[config.mk]
export PLATFORM = ihp-sg13g2
export DESIGN_NAME = logs_freq_sched
export DESIGN_NICKNAME = d
export VERILOG_FILES = /design/src/rtl/logs_pkg.sv /design/src/rtl/logs_serial_mul.sv /design/src/rtl/logs_freq_sched.sv
export SDC_FILE = /design/constraint.sdc
export NUM_CORES = 1
export LEC_CHECK = 0
export ABC_CLOCK_PERIOD_IN_PS = 2700
export BUFFER_PORTS_ARGS = -buffer_cell sg13g2_buf_4
export CORE_MARGIN = 18
export CORE_UTILIZATION = 60
export CTS_BUF_LIST = sg13g2_buf_4 sg13g2_buf_8
export CTS_CLUSTER_DIAMETER = 200
export DETAILED_ROUTE_END_ITERATION = 10
export PLACE_DENSITY = 0.88
export SLEW_MARGIN = 20
export SYNTH_ARGS = -nofsm -noshare
export SYNTH_HDL_FRONTEND = slang
export SYNTH_HIERARCHICAL = 1
export SYNTH_SLANG_ARGS = --single-unit
[constraint.sdc]
create_clock -name clk -period 2.7 [get_ports clk]
set_clock_uncertainty 0.15 [all_clocks]
set_input_delay 0.135 -clock clk [delete_from_list [all_inputs] [get_ports clk]]
set_output_delay 0.135 -clock clk [all_outputs]
set_load 0.03 [all_outputs]
[src/rtl/logs_pkg.sv]
// Shared types and constants for the logistic-map sonifier blocks.
package logs_pkg;

  typedef enum logic [1:0] {IDLE, MUL, WRITE} logs_state_e;

  localparam int LOGS_LOW_FREQ = 266;
  localparam int LOGS_FREQ_INC = 1331;

  function automatic int logs_fc_len(input int n);
    return $clog2(n);
  endfunction

endpackage

[src/rtl/logs_serial_mul.sv]
// FRAC-step LSB-first shift-add multiplier: p = field of (INIT + a*b), one multiplier bit per cycle.
// p is the next-state accumulator, so it is valid in the same cycle that done is high.
module logs_serial_mul
  import logs_pkg::*;
#(
  parameter int               FRAC  = 8,
  parameter int               BW    = 11,
  parameter int               PW    = 20,
  parameter logic [PW-1:0]    INIT  = '0
) (
  input  logic              clk,
  input  logic              rst_n,
  input  logic              start,
  input  logic [FRAC-1:0]   a,
  input  logic [BW-1:0]     b,
  output logic              done,
  output logic [PW-2-FRAC:0] p
);

  localparam int SW = logs_fc_len(FRAC + 1);

  logic [PW-1:0]   acc_q, acc_d;
  logic [PW-1:0]   mcand_q;
  logic [FRAC-1:0] x_sh_q;
  logic [SW-1:0]   step_q;
  logic            run_q;

  // mcand_q is pre-shifted each step, so it always equals b << step.
  always_comb begin
    acc_d = acc_q;
    if (x_sh_q[0]) acc_d = acc_q + mcand_q;
  end

  assign done = run_q && (step_q == SW'(FRAC - 1));
  assign p    = acc_d[PW-2:FRAC];

  always_ff @(posedge clk) begin
    if (!rst_n) begin
      acc_q   <= '0;
      mcand_q <= '0;
      x_sh_q  <= '0;
      step_q  <= '0;
      run_q   <= 1'b0;
    end else if (start) begin
      acc_q   <= INIT;
      mcand_q <= PW'(b);
      x_sh_q  <= a;
      step_q  <= '0;
      run_q   <= 1'b1;
    end else if (run_q) begin
      acc_q   <= acc_d;
      mcand_q <= mcand_q << 1;
      x_sh_q  <= x_sh_q >> 1;
      step_q  <= step_q + SW'(1);
      if (done) run_q <= 1'b0;
    end
  end

endmodule

[src/rtl/logs_freq_sched.sv]
// Scales each accepted map value x to an NCO frequency word and writes it round-robin to the NCO bank.
// Optional LOGS_SCHED_SKID_EN adds a one-entry input buffer so x can be accepted while busy.
module logs_freq_sched
  import logs_pkg::*;
#(
  parameter int  N_OSC      = 4,
  parameter int  FRAC       = 8,
  parameter int  PHASE_BITS = 12,
  parameter int  LOW_FREQ   = LOGS_LOW_FREQ,
  parameter int  FREQ_INC   = LOGS_FREQ_INC,
  localparam int AW         = logs_fc_len(N_OSC),
  localparam int FW         = PHASE_BITS - 1
) (
  input  logic            clk,
  input  logic            rst_n,
  input  logic            x_valid,
  input  logic [FRAC-1:0] x,
  output logic            x_ready,
  input  logic [AW-1:0]   max_osc,
  output logic            freq_we,
  output logic [AW-1:0]   freq_addr,
  output logic [FW-1:0]   freq_data,
  output logic            busy
);

  localparam int ACC_W = PHASE_BITS + FRAC;
  localparam int BW    = logs_fc_len(FREQ_INC + 1);

  logs_state_e     state_q;
  logic [AW-1:0]   slot_q;
  logic [AW-1:0]   max_q;
  logic            x_ready_q;
  logic            freq_we_q;
  logic [AW-1:0]   freq_addr_q;
  logic [FW-1:0]   freq_data_q;
  logic            busy_q;

  logic            accept;
  logic            mul_start;
  logic [FRAC-1:0] mul_a;
  logic            mul_done;
  logic [FW-1:0]   mul_p;

  assign accept    = x_valid && x_ready_q;
  assign x_ready   = x_ready_q;
  assign freq_we   = freq_we_q;
  assign freq_addr = freq_addr_q;
  assign freq_data = freq_data_q;
  assign busy      = busy_q;

`ifdef LOGS_SCHED_SKID_EN
  logic            buf_full_q, buf_full_d;
  logic [FRAC-1:0] buf_x_q;
  logic [AW-1:0]   buf_max_q;
  logic            buf_load, buf_drain;

  // Anything accepted outside IDLE is parked; WRITE restarts the multiplier straight from the buffer.
  assign buf_load   = accept && (state_q != IDLE);
  assign buf_drain  = (state_q == WRITE) && buf_full_q;
  assign buf_full_d = buf_load || (buf_full_q && !buf_drain);
  assign mul_start  = ((state_q == IDLE) && accept) || buf_drain;
  assign mul_a      = buf_drain ? buf_x_q : x;

  always_ff @(posedge clk) begin
    if (!rst_n) begin
      buf_full_q <= 1'b0;
      buf_x_q    <= '0;
      buf_max_q  <= '0;
    end else begin
      buf_full_q <= buf_full_d;
      if (buf_load) begin
        buf_x_q   <= x;
        buf_max_q <= max_osc;
      end
    end
  end
`else
  assign mul_start = (state_q == IDLE) && accept;
  assign mul_a     = x;
`endif

  logs_serial_mul #(
    .FRAC (FRAC),
    .BW   (BW),
    .PW   (ACC_W),
    .INIT (ACC_W'(LOW_FREQ) << FRAC)
  ) u_mul (
    .clk   (clk),
    .rst_n (rst_n),
    .start (mul_start),
    .a     (mul_a),
    .b     (BW'(FREQ_INC)),
    .done  (mul_done),
    .p     (mul_p)
  );

  always_ff @(posedge clk) begin
    if (!rst_n) begin
      state_q     <= IDLE;
      slot_q      <= '0;
      max_q       <= '0;
      x_ready_q   <= 1'b0;
      freq_we_q   <= 1'b0;
      freq_addr_q <= '0;
      freq_data_q <= '0;
      busy_q      <= 1'b0;
    end else begin
      freq_we_q <= 1'b0;
      case (state_q)
        IDLE: begin
          x_ready_q <= !accept;
          if (accept) begin
            max_q   <= max_osc;
            busy_q  <= 1'b1;
            state_q <= MUL;
          end
        end
        MUL: begin
          if (mul_done) begin
            freq_we_q   <= 1'b1;
            freq_addr_q <= slot_q;
            freq_data_q <= mul_p;
            state_q     <= WRITE;
          end
        end
        WRITE: begin
          // A shrunken max_osc leaves slot above it; this write still lands there, then wraps.
          slot_q <= (slot_q >= max_q) ? '0 : slot_q + AW'(1);
`ifdef LOGS_SCHED_SKID_EN
          if (buf_full_q) begin
            max_q   <= buf_max_q;
            state_q <= MUL;
          end else begin
            busy_q  <= 1'b0;
            state_q <= IDLE;
          end
`else
          x_ready_q <= 1'b1;
          busy_q    <= 1'b0;
          state_q   <= IDLE;
`endif
        end
        default: begin
          busy_q  <= 1'b0;
          state_q <= IDLE;
        end
      endcase
`ifdef LOGS_SCHED_SKID_EN
      x_ready_q <= !buf_full_d;
`endif
    end
  end

endmodule

# [Word-level counts from Yosys, hierarchy flattened]
# Cells that the tools add are included.
[op_classes] n_addsub=3 n_reduce_logical=14 n_eq_ne=5 mux=18 magnitude_cmp=1 bitwise=2
[ops] cell="$mux W17" count=2
[ops] cell="$mux W11" count=2
[ops] cell="$add A20 B20 Y20" count=1
[ops] cell="$mux W19" count=1
[ops] cell="$mux W8" count=2
[ops] cell="$reduce_and A2 Y1" count=6
[ops] cell="$mux W2" count=3
[ops] cell="$mux W1" count=5
[ops] cell="$add A4 B1 Y4 const B" count=1
[ops] cell="$eq A4 B3 Y1 const B" count=1
[ops] cell="$ne A2 B2 Y1 const B" count=2
[ops] cell="$pmux W1 S2" count=2
[ops] cell="$pmux W2 S2" count=1
[ops] cell="$reduce_bool A2 Y1" count=2
[ops] cell="$logic_and A1 B1 Y1" count=3
[ops] cell="$add A2 B1 Y2 const B" count=1
[ops] cell="$eq A2 B1 Y1 const B" count=1
[ops] cell="$eq A2 B2 Y1 const B" count=1
[ops] cell="$ge A2 B2 Y1" count=1
[ops] cell="$logic_not A2 Y1" count=1
[ops] cell="$not A1 Y1" count=2
[ops] cell="$reduce_or A2 Y1" count=1
[ops] cell="$logic_not A1 Y1" count=1
[totals] regBits=75 elab_cells=59

# [Longest topological paths before layout]
# Gate-level depths: netlist of the first run.
[depth] depth_word=5 depth_mapped=15

# [By module]
# The synthesis of the first run kept the hierarchy.
[by_module_without_submodules] mod="logs_serial_mul" seq_area_each_um2=2498.4 cells_each=416 instances=1 area_per_inst_um2=6203.2
[by_module_without_submodules] mod="logs_freq_sched" seq_area_each_um2=1077.8 cells_each=92 instances=1 area_per_inst_um2=1830.7

# [Least setup slack after synthesis of the first run]
# No wires, ideal clock.
[synth_path] kind="register -> register" startpoint="reg u_mul.mcand_q[0]" endpoint="reg freq_data_q[3] (netlist: freq_data[3])" stages_incl_launch_ff=13 t_required_ns=2.433 slack_ns=0.605 setup_time_ns=0.117 t_arrival_ns=1.828 path_cell_list="dfrbpq_1 a22oi_1 o21ai_1 a21oi_2 a221oi_1 a21oi_2 o21ai_1 and3_2 mux2_2 a21oi_1 xor2_1 mux2_1 and2_1"
[synth_between] elab_chain_len=2
[synth_rtl] element="from (decl)" line="logs_serial_mul.sv:23" rtl="logic [PW-1:0] mcand_q;"
[synth_rtl] element="from (signal assigned)" line="logs_serial_mul.sv:46" rtl="mcand_q <= PW'(b);"
[synth_rtl] element="from (signal assigned)" line="logs_serial_mul.sv:52" rtl="mcand_q <= mcand_q << 1;"
[synth_rtl] element="$add A20 B20 Y20" line="logs_serial_mul.sv:31" rtl="if (x_sh_q[0]) acc_d = acc_q + mcand_q;"
[synth_rtl] element="$mux W19" line="logs_serial_mul.sv:31"
[synth_rtl] element="net mul_p[3]" line="logs_freq_sched.sv:42" rtl="logic [FW-1:0] mul_p;"
[synth_rtl] element="to (signal assigned)" line="logs_freq_sched.sv:122" rtl="freq_data_q <= mul_p;"
[synth_rtl] element="to (decl)" line="logs_freq_sched.sv:35" rtl="logic [FW-1:0] freq_data_q;"
# The timed path passes the listed nets, and every way through them passes these cells.
# A chain may end at the register's enable or synchronous reset.

# [Worst setup path in the final report of the first run]
# Same ends and word-level chain as after synthesis.

==> flow_metrics.tcl, run 1 <==
set metrics [dict create \
    outcome "complete, but fails checks" \
    failed_checks "fanout limit" \
    lkg_pwr_uw 0.285 \
    initial_utilization 0.615 \
    dr.pass1.iters 4 \
    synthMostInstantiatedCell "sg13g2_nand2_1" \
    synth_top_flop_cell "sg13g2_dfrbpq_1" \
    vdd_drop_max_mv 5.99 \
    final_critical_path_setup_slack_ns 0.302 \
    worstSetupEndpointType "flip-flop" \
    mappedNetlistArea_um2 8030 \
    grt_pass1_wl_um 22200 \
    seq_area_frac_synth 0.445 \
    timing_hold_violations_final 0 \
    dieArea_um2 23000 \
    synth.avg_cell_area_um2 15.8 \
    worst_setup_path_start_kind "flip-flop" \
    worst-path-max-fanout 5 \
    antenna_cells 0 \
    count_of_nets_left_with_antenna_violations_after_detail_routing 0 \
    drv_fanout 1 \
    n_tap_cell 0 \
    worst_ep_required_time_ns 2.76 \
    tns_ns 0 \
    dr.first_iter.drc_count 160 \
    core-area_um2 13100 \
    drv_cap 0 \
    via_per_inst 5.56 \
    synth_largest_area_cell "sg13g2_dfrbpq_1" \
    dpl_cell_area_um2 8750 \
    num_vias 3589 \
    timing.hold.worst.class "reg2reg" \
    area_share_of_the_largest_cell_type_after_synthesis 0.445 \
    cts_tree "done" \
    grt_start_max_net_pins 17 \
    post_synth_num_cell_types 37 \
    routabilityCongestion 0.487 \
    wl_um 13300 \
    max_freq_mhz 417 \
    holdBufCountCts 16 \
    tritoncts.num_buffers 17 \
    postSynthRegisterBits 73 \
    fin_crit_sh 0.888 \
    dp.final_hpwl_um 9970 \
    post_drt_wl_per_cell_um 20.6 \
    max_slew_margin 0.845 \
    nNetsFinal 653 \
    finalSetupViolations 0 \
    antenna_found_initial 0 \
    die_y_um 152 \
    timing.critical_path.arrival_ns 2.46 \
    grt_pass1_vias 3596 \
    rsz0062_at_grt "false" \
    grt-ovfl-total 0 \
    top_cells_by_area_in_the_synthesized_netlist "sg13g2_dfrbpq_1, sg13g2_nand2_1, sg13g2_mux2_1, sg13g2_xnor2_1, sg13g2_a21oi_1" \
    cts_h_tree_depth 4 \
    p_per_area_nw_per_um2 256 \
    cts_setup_buffers 0 \
    period_needed_ns 2.40 \
    clock-sinks 73 \
    synth.yosys.warnings 4 \
    syn-instance-count 508 \
    clockBufferDepth 2 \
    worst_pin_slew_ns 0.389 \
    global_route.usage.total 0.0812 \
    area_growth_pct 17.5 \
    detail_route.drc_violations 0 \
    cts.repair.resized 0 \
    timing.setup.critical_path_class "reg2reg" \
    portBuffers 28 \
    num-fill-cells 577 \
    pin_count 29 \
    clk_root_buffer_cell "sg13g2_buf_4" \
    floorplan.die.width_um 152 \
    clk_latency_worst_skew_pair_ns 0.33 \
    synthTopCellsByCount "sg13g2_nand2_1, sg13g2_dfrbpq_1, sg13g2_nor2_1" \
    clk_pin_slew_worst_paths_ns 0.03 \
    rows 30 \
    post_route_cell_area_um2 9440 \
    pre_cts_ws_ns 0.363 \
    drv_slew 0 \
    post_route_cells_drive_above_1_share 0.0946 \
]
[cells in the final DEF (no fill, tap or decap)]
master                count
sg13g2_dlygate4sd3_1     16
sg13g2_mux2_2             2
sg13g2_buf_8             16
sg13g2_a221oi_1           5
sg13g2_or2_1              1
sg13g2_nand2b_1          17
sg13g2_buf_1             26
sg13g2_inv_2              2
sg13g2_a21oi_2            4
sg13g2_or3_1              1
sg13g2_a21o_1             5
sg13g2_o21ai_1           21
sg13g2_and3_2             1
sg13g2_nor2b_1            8
sg13g2_nor3_1             4
sg13g2_tielo              5
sg13g2_inv_1             21
sg13g2_a22oi_1            7
sg13g2_and2_1            19
sg13g2_nand3b_1           8
sg13g2_nand3_1            9
sg13g2_nor2_1            53
sg13g2_nor2_2             1
sg13g2_and3_1             1
sg13g2_nand2_2            2
sg13g2_or2_2              4
sg13g2_dfrbpq_1          73
sg13g2_xor2_1            19
sg13g2_nor4_1             2
sg13g2_tiehi             79
sg13g2_nand2_1           75
sg13g2_buf_4             29
sg13g2_xnor2_1           31
sg13g2_nand4_1            2
sg13g2_mux2_1            27
sg13g2_a21oi_1           49
[stage by stage]
step	power, uW	hold WS (ns)	utilization	std cells
5_1_grt	2500	0.188	0.723	645
3_3_place_gp	1660	0.141	0.670	605
6_report	2410	0.173	0.723	645
2_1_floorplan	1640	0.0847	-	589
4_1_cts	2420	0.167	0.723	645
3_5_place_dp	1660	0.157	0.670	605
[cell families after synthesis]
| group | after synthesis | synth area share |
|---|---|---|
| mux | 29 | 0.0659 |
| compound gates | 91 | 0.113 |
| buf+inv | 54 | 0.0698 |
| flops | 73 | 0.445 |
| other cells | 3 | 0.00271 |
| xor+xnor | 50 | 0.0903 |
| simple gates | 208 | 0.213 |
[state kept, by name, indices dropped and copies added (netlist names)]
register	flops
u_mul/x_sh_q	8
slot_q	2
freq_addr	2
freq_we	1
freq_data	11
x_ready	1
u_mul/acc_q	19
state_q	2
u_mul/mcand_q	19
u_mul/run_q	1
busy	1
max_q	2
u_mul/step_q	4
[path summary, 6_finish.rpt]
check,from,end,slack (ns),cells after the start
worst max-delay path,u_mul/mcand_q[0],freq_data[3],0.30,12
worst min-delay path,freq_addr[1],freq_addr[1],0.17,2
worst max register to register,u_mul/mcand_q[0],freq_data[3],0.30,12
worst min register to register,freq_addr[1],freq_addr[1],0.17,2
[layer usage]
layer	wire [um]	part of all wire	GRT usage
Metal5	22	0.0017	0
Metal4	680	0.051	0.00297
Metal3	4910	0.37	0.108
Metal2	7700	0.58	0.230
[power by group]
part           total [uW]  internal (uW)  switching (uW)
logic                 150           69.3            80.4
registers            1520           1500            22.0
clock network         746            453             293
total                2410           2020             395
[critical path, cell delays in order, from the launching register on]
cell and delay [ns]:
sg13g2_dfrbpq_1 0.23, sg13g2_a22oi_1 0.12, sg13g2_o21ai_1 0.21, sg13g2_a21oi_2 0.13, sg13g2_a221oi_1 0.36, sg13g2_a21oi_2 0.16, sg13g2_o21ai_1 0.14, sg13g2_and3_2 0.19
sg13g2_mux2_2 0.19, sg13g2_a21oi_1 0.09, sg13g2_xor2_1 0.12, sg13g2_mux2_1 0.11, sg13g2_and2_1 0.08
[layout make-up]
class                      instances  area [um^2]  share of cell area
clock buffer                      17          392              0.0415
tie                               84          610              0.0646
inverter                          16         90.7             0.00961
sequential                        73         3580               0.379
timing repair buffer              70          856              0.0907
clock inverter                     7         38.1             0.00404
multi-input combinational        378         3880               0.411
(Power assumes the default switching activity.)
==> run 2, diff against run 1 <==
BUFFER_PORTS_ARGS = default   (was -buffer_cell sg13g2_buf_4)
DONT_BUFFER_PORTS = 1   (was default)
PLACE_DENSITY = 0.85   (was 0.88)
==> run 2 against run 1 <==
  * The flow still finishes with violations (fanout limit)
  * Worst hold slack worse by 0.035 ns
  * Critical path type unchanged
  * Final cell count down 5.1%
  * Sequential cell count unchanged
  * First-iteration DRC count up 49%
  * Core utilization down 3.6 points
  * Register-to-register slack about the same
  * Wire length down 3.7%
  * Global-route usage down 0.21 points
  * Highest routed layer unchanged
  * Setup slack better by 0.011 ns
  * Clock power up 0.5%
  * Power down 0.48%
==> flow_metrics.tcl, run 2 (same netlist as run 1, synthesis figures left out) <==
set metrics [dict create \
    outcome "complete, but fails checks" \
    failed_checks "fanout limit" \
    clk_pin_slew_worst_paths_ns 0.03 \
    area_growth_pct 11.6 \
    detail_route.drc_violations 0 \
    max_slew_margin 0.867 \
    cts_setup_buffers 0 \
    worst_pin_slew_ns 0.334 \
    commonest_cells_after_routing_fill_and_taps_aside "sg13g2_tiehi, sg13g2_nand2_1, sg13g2_dfrbpq_1, sg13g2_nor2_1, sg13g2_a21oi_1" \
    antenna_found_initial 0 \
    fin_crit_sh 0.884 \
    grt_pass1_wl_um 21200 \
    drv_cap 0 \
    worst_setup_path_start_kind "flip-flop" \
    grt_start_max_net_pins 19 \
    rows 30 \
    worst_path_max_delay_cell "sg13g2_a221oi_1" \
    timing.setup.critical_path_class "reg2reg" \
    routed-wl-metal3_um 5300 \
    pin_count 29 \
    fin_worst_hold_slack_ns 0.138 \
    antenna_cells 0 \
    routabilityCongestion 0.468 \
    drv_fanout 1 \
    dr.first_iter.drc_count 238 \
    worst-path-max-fanout 5 \
    grt-ovfl-total 0 \
    portBuffers 0 \
    timing.critical_path.slowest_cell_delay_ns 0.33 \
    global_route.usage.total 0.0791 \
    die_y_um 152 \
    num_vias 3526 \
    metal4_wirelength_um 465 \
    highest-signal-layer "Metal5" \
    cts_h_tree_depth 4 \
    tritoncts.num_buffers 17 \
    vdd_drop_max_mv 3.71 \
    n_tap_cell 0 \
    lkg_pwr_uw 0.302 \
    max_freq_mhz 419 \
    dp.final_hpwl_um 9540 \
    dr.pass1.iters 5 \
    dieArea_um2 23000 \
    critical_path.cell_chain "a22oi_1, o21ai_1, a21oi_2, a221oi_1, a21oi_2, o21ai_1, and3_2, mux2_2, a21oi_1, xor2_1, mux2_1, and2_1" \
    floorplan.die.width_um 152 \
    timing.hold.worst.class "in2reg" \
    core-area_um2 13100 \
    clk_latency_worst_skew_pair_ns 0.34 \
    post_drt_wl_per_cell_um 20.9 \
    period_needed_ns 2.39 \
    finalSetupViolations 0 \
    nNetsFinal 620 \
    timing.critical_path.arrival_ns 2.45 \
    p_per_area_nw_per_um2 268 \
    clk_root_buffer_cell "sg13g2_buf_4" \
    post_route_cells_drive_above_1_share 0.0539 \
    initial_utilization 0.615 \
    grt_pass1_vias 3462 \
    wl_um 12800 \
    rsz0062_at_grt "false" \
    timing_hold_violations_final 0 \
    via_per_inst 5.76 \
    worstSetupEndpointType "flip-flop" \
    routedLengthmetal2_um 7050 \
    count_of_nets_left_with_antenna_violations_after_detail_routing 0 \
    clock-sinks 73 \
    clockBufferDepth 2 \
    tns_ns 0 \
    layout_commonest_cell "sg13g2_tiehi" \
    cts_tree "done" \
    drv_slew 0 \
    worst_ep_required_time_ns 2.77 \
]
[run 2: changes by cell type in the layout (fill, tap and decap cells not counted), sizes merged]
cell,delta
buf,-30
dlygate4sd3,-3
[run 2: final cells by class]
type | instances | area, um^2
timing repair buffer | 37 | 386
fill | 620 | 4100
inverter | 16 | 90.7
tie | 84 | 610
multi-input combinational | 378 | 3880
sequential | 73 | 3580
clock buffer | 17 | 392
clock inverter | 7 | 38.1
[run 2: worst max-delay path, delay by kind of cell (launching register included)]
| kind | cells | cell delay [ns] |
|---|---|---|
| flip-flops | 1 | 0.23 |
| AO/OA/AOI/OAI | 7 | 1.17 |
| AND/OR/NAND/NOR | 2 | 0.28 |
| XOR/XNOR | 1 | 0.13 |
| multiplexers | 2 | 0.31 |
[run 2: repair_timing]
action                                 CTS  global route
hold buffers                            13             0
endpoints found under the hold margin   42             0
gates resized for setup                  0             0
[run 2: worst paths after layout]
| kind | cells past startpoint | start | slack (ns) | to |
|---|---|---|---|---|
| min reg2reg | 2 | u_mul/x_sh_q[7] | 0.17 | u_mul/x_sh_q[7] |
| max reg2reg | 12 | u_mul/mcand_q[0] | 0.31 | freq_data[3] |
| max | 12 | u_mul/mcand_q[0] | 0.31 | freq_data[3] |
| min | 3 | x[5] | 0.14 | u_mul/x_sh_q[5] |
[run 2: metrics by stage]
| stage | cells | setup slack [ns] | util | area (um^2) | power (uW) |
|---|---|---|---|---|---|
| 3_3_place_gp | 573 | 0.473 | 0.636 | 8310 | 1640 |
| 6_report | 612 | 0.313 | 0.687 | 8970 | 2400 |
| 2_1_floorplan | 589 | 0.605 | - | 8620 | 1640 |
| 3_5_place_dp | 573 | 0.376 | 0.636 | 8310 | 1650 |
| 5_1_grt | 612 | 0.0813 | 0.687 | 8970 | 2490 |
| 4_1_cts | 610 | 0.348 | 0.685 | 8950 | 2410 |
[run 2: report_power, final]
group          switching, uW  internal [uW]  total, uW
Combinational           75.2           56.3        132
Sequential              25.1           1500       1520
Clock                    296            454        750
[run 2: routing by layer]
| metal | GRT usage | up-vias |
|---|---|---|
| Metal1 | - | 1852 |
| Metal2 | 0.214 | 1578 |
| Metal3 | 0.114 | 94 |
| Metal4 | 0.000791 | 2 |
| Metal5 | 0 | - |
==> run 3, diff against run 2 <==
CORE_ASPECT_RATIO = 1.5   (was default)
==> run 3 against run 2 <==
  * Final area is the same
  * Combinational power is essentially flat
  * Clock-buffer cell count is the same
  * Non-clock buffer count is the same
  * Power grew 0.11%
  * Global-route usage shrank 0.11 points
  * Critical path depth is the same
  * The flow still finishes with violations (fanout limit)
  * Sequential share of layout area is the same
  * Maximum frequency is essentially flat
  * Largest power group unchanged
  * Register-to-register slack is essentially flat
==> flow_metrics.tcl, run 3 (same netlist as run 1, synthesis figures left out) <==
set metrics [dict create \
    clockBufferDepth 2 \
    cts_h_tree_depth 4 \
    final_critical_path_setup_slack_ns 0.314 \
    grt_pass1_vias 3446 \
    placed_cells 574 \
    drv_fanout 1 \
    post_route_cells_drive_above_1_share 0.0539 \
    die_y_um 178 \
    grt_pass1_wl_um 20600 \
    antenna_cells 0 \
    layout_commonest_cell "sg13g2_tiehi" \
    antenna_found_initial 0 \
    worst_setup_path_start_kind "flip-flop" \
    metal4_wirelength_um 353 \
    worst_pin_slew_ns 0.350 \
    grt_start_max_net_pins 19 \
    clk_root_buffer_cell "sg13g2_buf_8" \
    area_growth_pct 11.6 \
    r2r-end "freq_data[3]" \
    p_per_area_nw_per_um2 268 \
    clk_latency_worst_skew_pair_ns 0.23 \
    routabilityCongestion 0.480 \
    count_of_nets_left_with_antenna_violations_after_detail_routing 0 \
    timing.critical_path.arrival_ns 2.35 \
    max_slew_margin 0.860 \
    dr.first_iter.drc_count 184 \
    wl_um 12200 \
    clk_pin_slew_worst_paths_ns 0.03 \
    lkg_pwr_uw 0.303 \
    commonest_cells_after_routing_fill_and_taps_aside "sg13g2_tiehi, sg13g2_nand2_1, sg13g2_dfrbpq_1, sg13g2_nor2_1, sg13g2_a21oi_1" \
    fin_crit_sh 0.884 \
    tritoncts.num_buffers 17 \
    cp-endpoint "freq_data[3]" \
    worst_ep_required_time_ns 2.66 \
    worst-path-max-fanout 5 \
    n_tap_cell 0 \
    cts_setup_buffers 0 \
    rsz0062_at_grt "false" \
    max_freq_mhz 419 \
    detail_route.drc_violations 0 \
    worstSetupEndpointType "flip-flop" \
    min_delay_path_depth 2 \
    timing.hold.worst.class "reg2reg" \
    cts.repair.resized 0 \
    drv_slew 0 \
    initial_utilization 0.611 \
    worst_r2r_path_depth 12 \
    cts_tree "done" \
    drv_cap 0 \
    global_route.usage.total 0.0781 \
    dieArea_um2 23200 \
    via_per_inst 5.62 \
    grt-ovfl-total 0 \
    worst_reg2reg_startpoint "u_mul/mcand_q[0]" \
    vdd_drop_max_mv 1.71 \
    rows 37 \
    post_drt_wl_per_cell_um 20.0 \
    period_needed_ns 2.39 \
    timing_hold_violations_final 0 \
    worstSetupStartpoint "u_mul/mcand_q[0]" \
    num_vias 3440 \
    pin_count 29 \
    dp.final_hpwl_um 9250 \
    portBuffers 0 \
    core-area_um2 13200 \
    r2r_slack_ns 0.31 \
    timing.setup.critical_path_class "reg2reg" \
    pre_cts_ws_ns 0.336 \
    finish.cell_count_without_fillers 612 \
    routed-wl-metal3_um 4380 \
    nNetsFinal 620 \
    power_uw 2410 \
    finalSetupViolations 0 \
    failed_checks "fanout limit" \
    tns_ns 0 \
    outcome "complete, but fails checks" \
    routedLengthmetal2_um 7500 \
    floorplan.die.width_um 130 \
    dr.pass1.iters 4 \
    clock-sinks 73 \
]
[run 3: how the worst min path moves through the flow]
stage,to,startpoint
final,u_mul/x_sh_q[7],u_mul/x_sh_q[7]
after global routing,u_mul/x_sh_q[7],u_mul/x_sh_q[7]
after CTS,u_mul/x_sh_q[7],u_mul/x_sh_q[7]
after detailed placement,freq_data[10],rst_n
after global placement,freq_data[8],rst_n
after floorplan,u_mul/mcand_q[5],rst_n
[run 3: per-layer routing]
| metal | part of all wire | track usage | up-vias |
|---|---|---|---|
| Metal4 | 0.029 | 0.00187 | 0 |
| Metal3 | 0.36 | 0.0965 | 69 |
| Metal5 | 0 | 0 | - |
| Metal2 | 0.61 | 0.235 | 1520 |
| Metal1 | - | - | 1851 |
[run 3: repair_timing]
action,4_1_cts,5_1_grt
hold endpoints to repair,35,0
endpoints found under the setup margin,0,0
hold buffers,12,0
[run 3: worst max-delay path: stages, from the launching register on]
cell and delay, ns:
sg13g2_dfrbpq_1 0.22, sg13g2_a22oi_1 0.11, sg13g2_o21ai_1 0.23, sg13g2_a21oi_2 0.14, sg13g2_a221oi_1 0.34, sg13g2_a21oi_2 0.16, sg13g2_o21ai_1 0.15, sg13g2_and3_2 0.19
sg13g2_mux2_2 0.19, sg13g2_a21oi_1 0.09, sg13g2_xor2_1 0.12, sg13g2_mux2_1 0.11, sg13g2_and2_1 0.08
[run 3: final cells by class]
type / instances / area [um^2]
Timing Repair Buffer: 37 / 377
Sequential cell: 73 / 3580
Inverter: 16 / 90.7
Multi-Input combinational cell: 378 / 3880
Clock inverter: 7 / 38.1
Tie cell: 84 / 610
Fill cell: 641 / 4190
Clock buffer: 17 / 401
[run 3: through the flow]
step                      instance area [um^2]   util  hold WS, ns
after floorplan                           8620      -       0.0847
after global placement                    8320  0.632       0.0802
after detailed placement                  8320  0.632       0.0815
after CTS                                 8950  0.681        0.165
after global routing                      8970  0.682        0.182
final                                     8970  0.682        0.161
[run 3: report_power, final]
| group | switching (uW) | internal [uW] |
|---|---|---|
| clock | 288 | 465 |
| combinational | 74.1 | 55.8 |
| sequential | 24.1 | 1500 |
| total | 386 | 2020 |
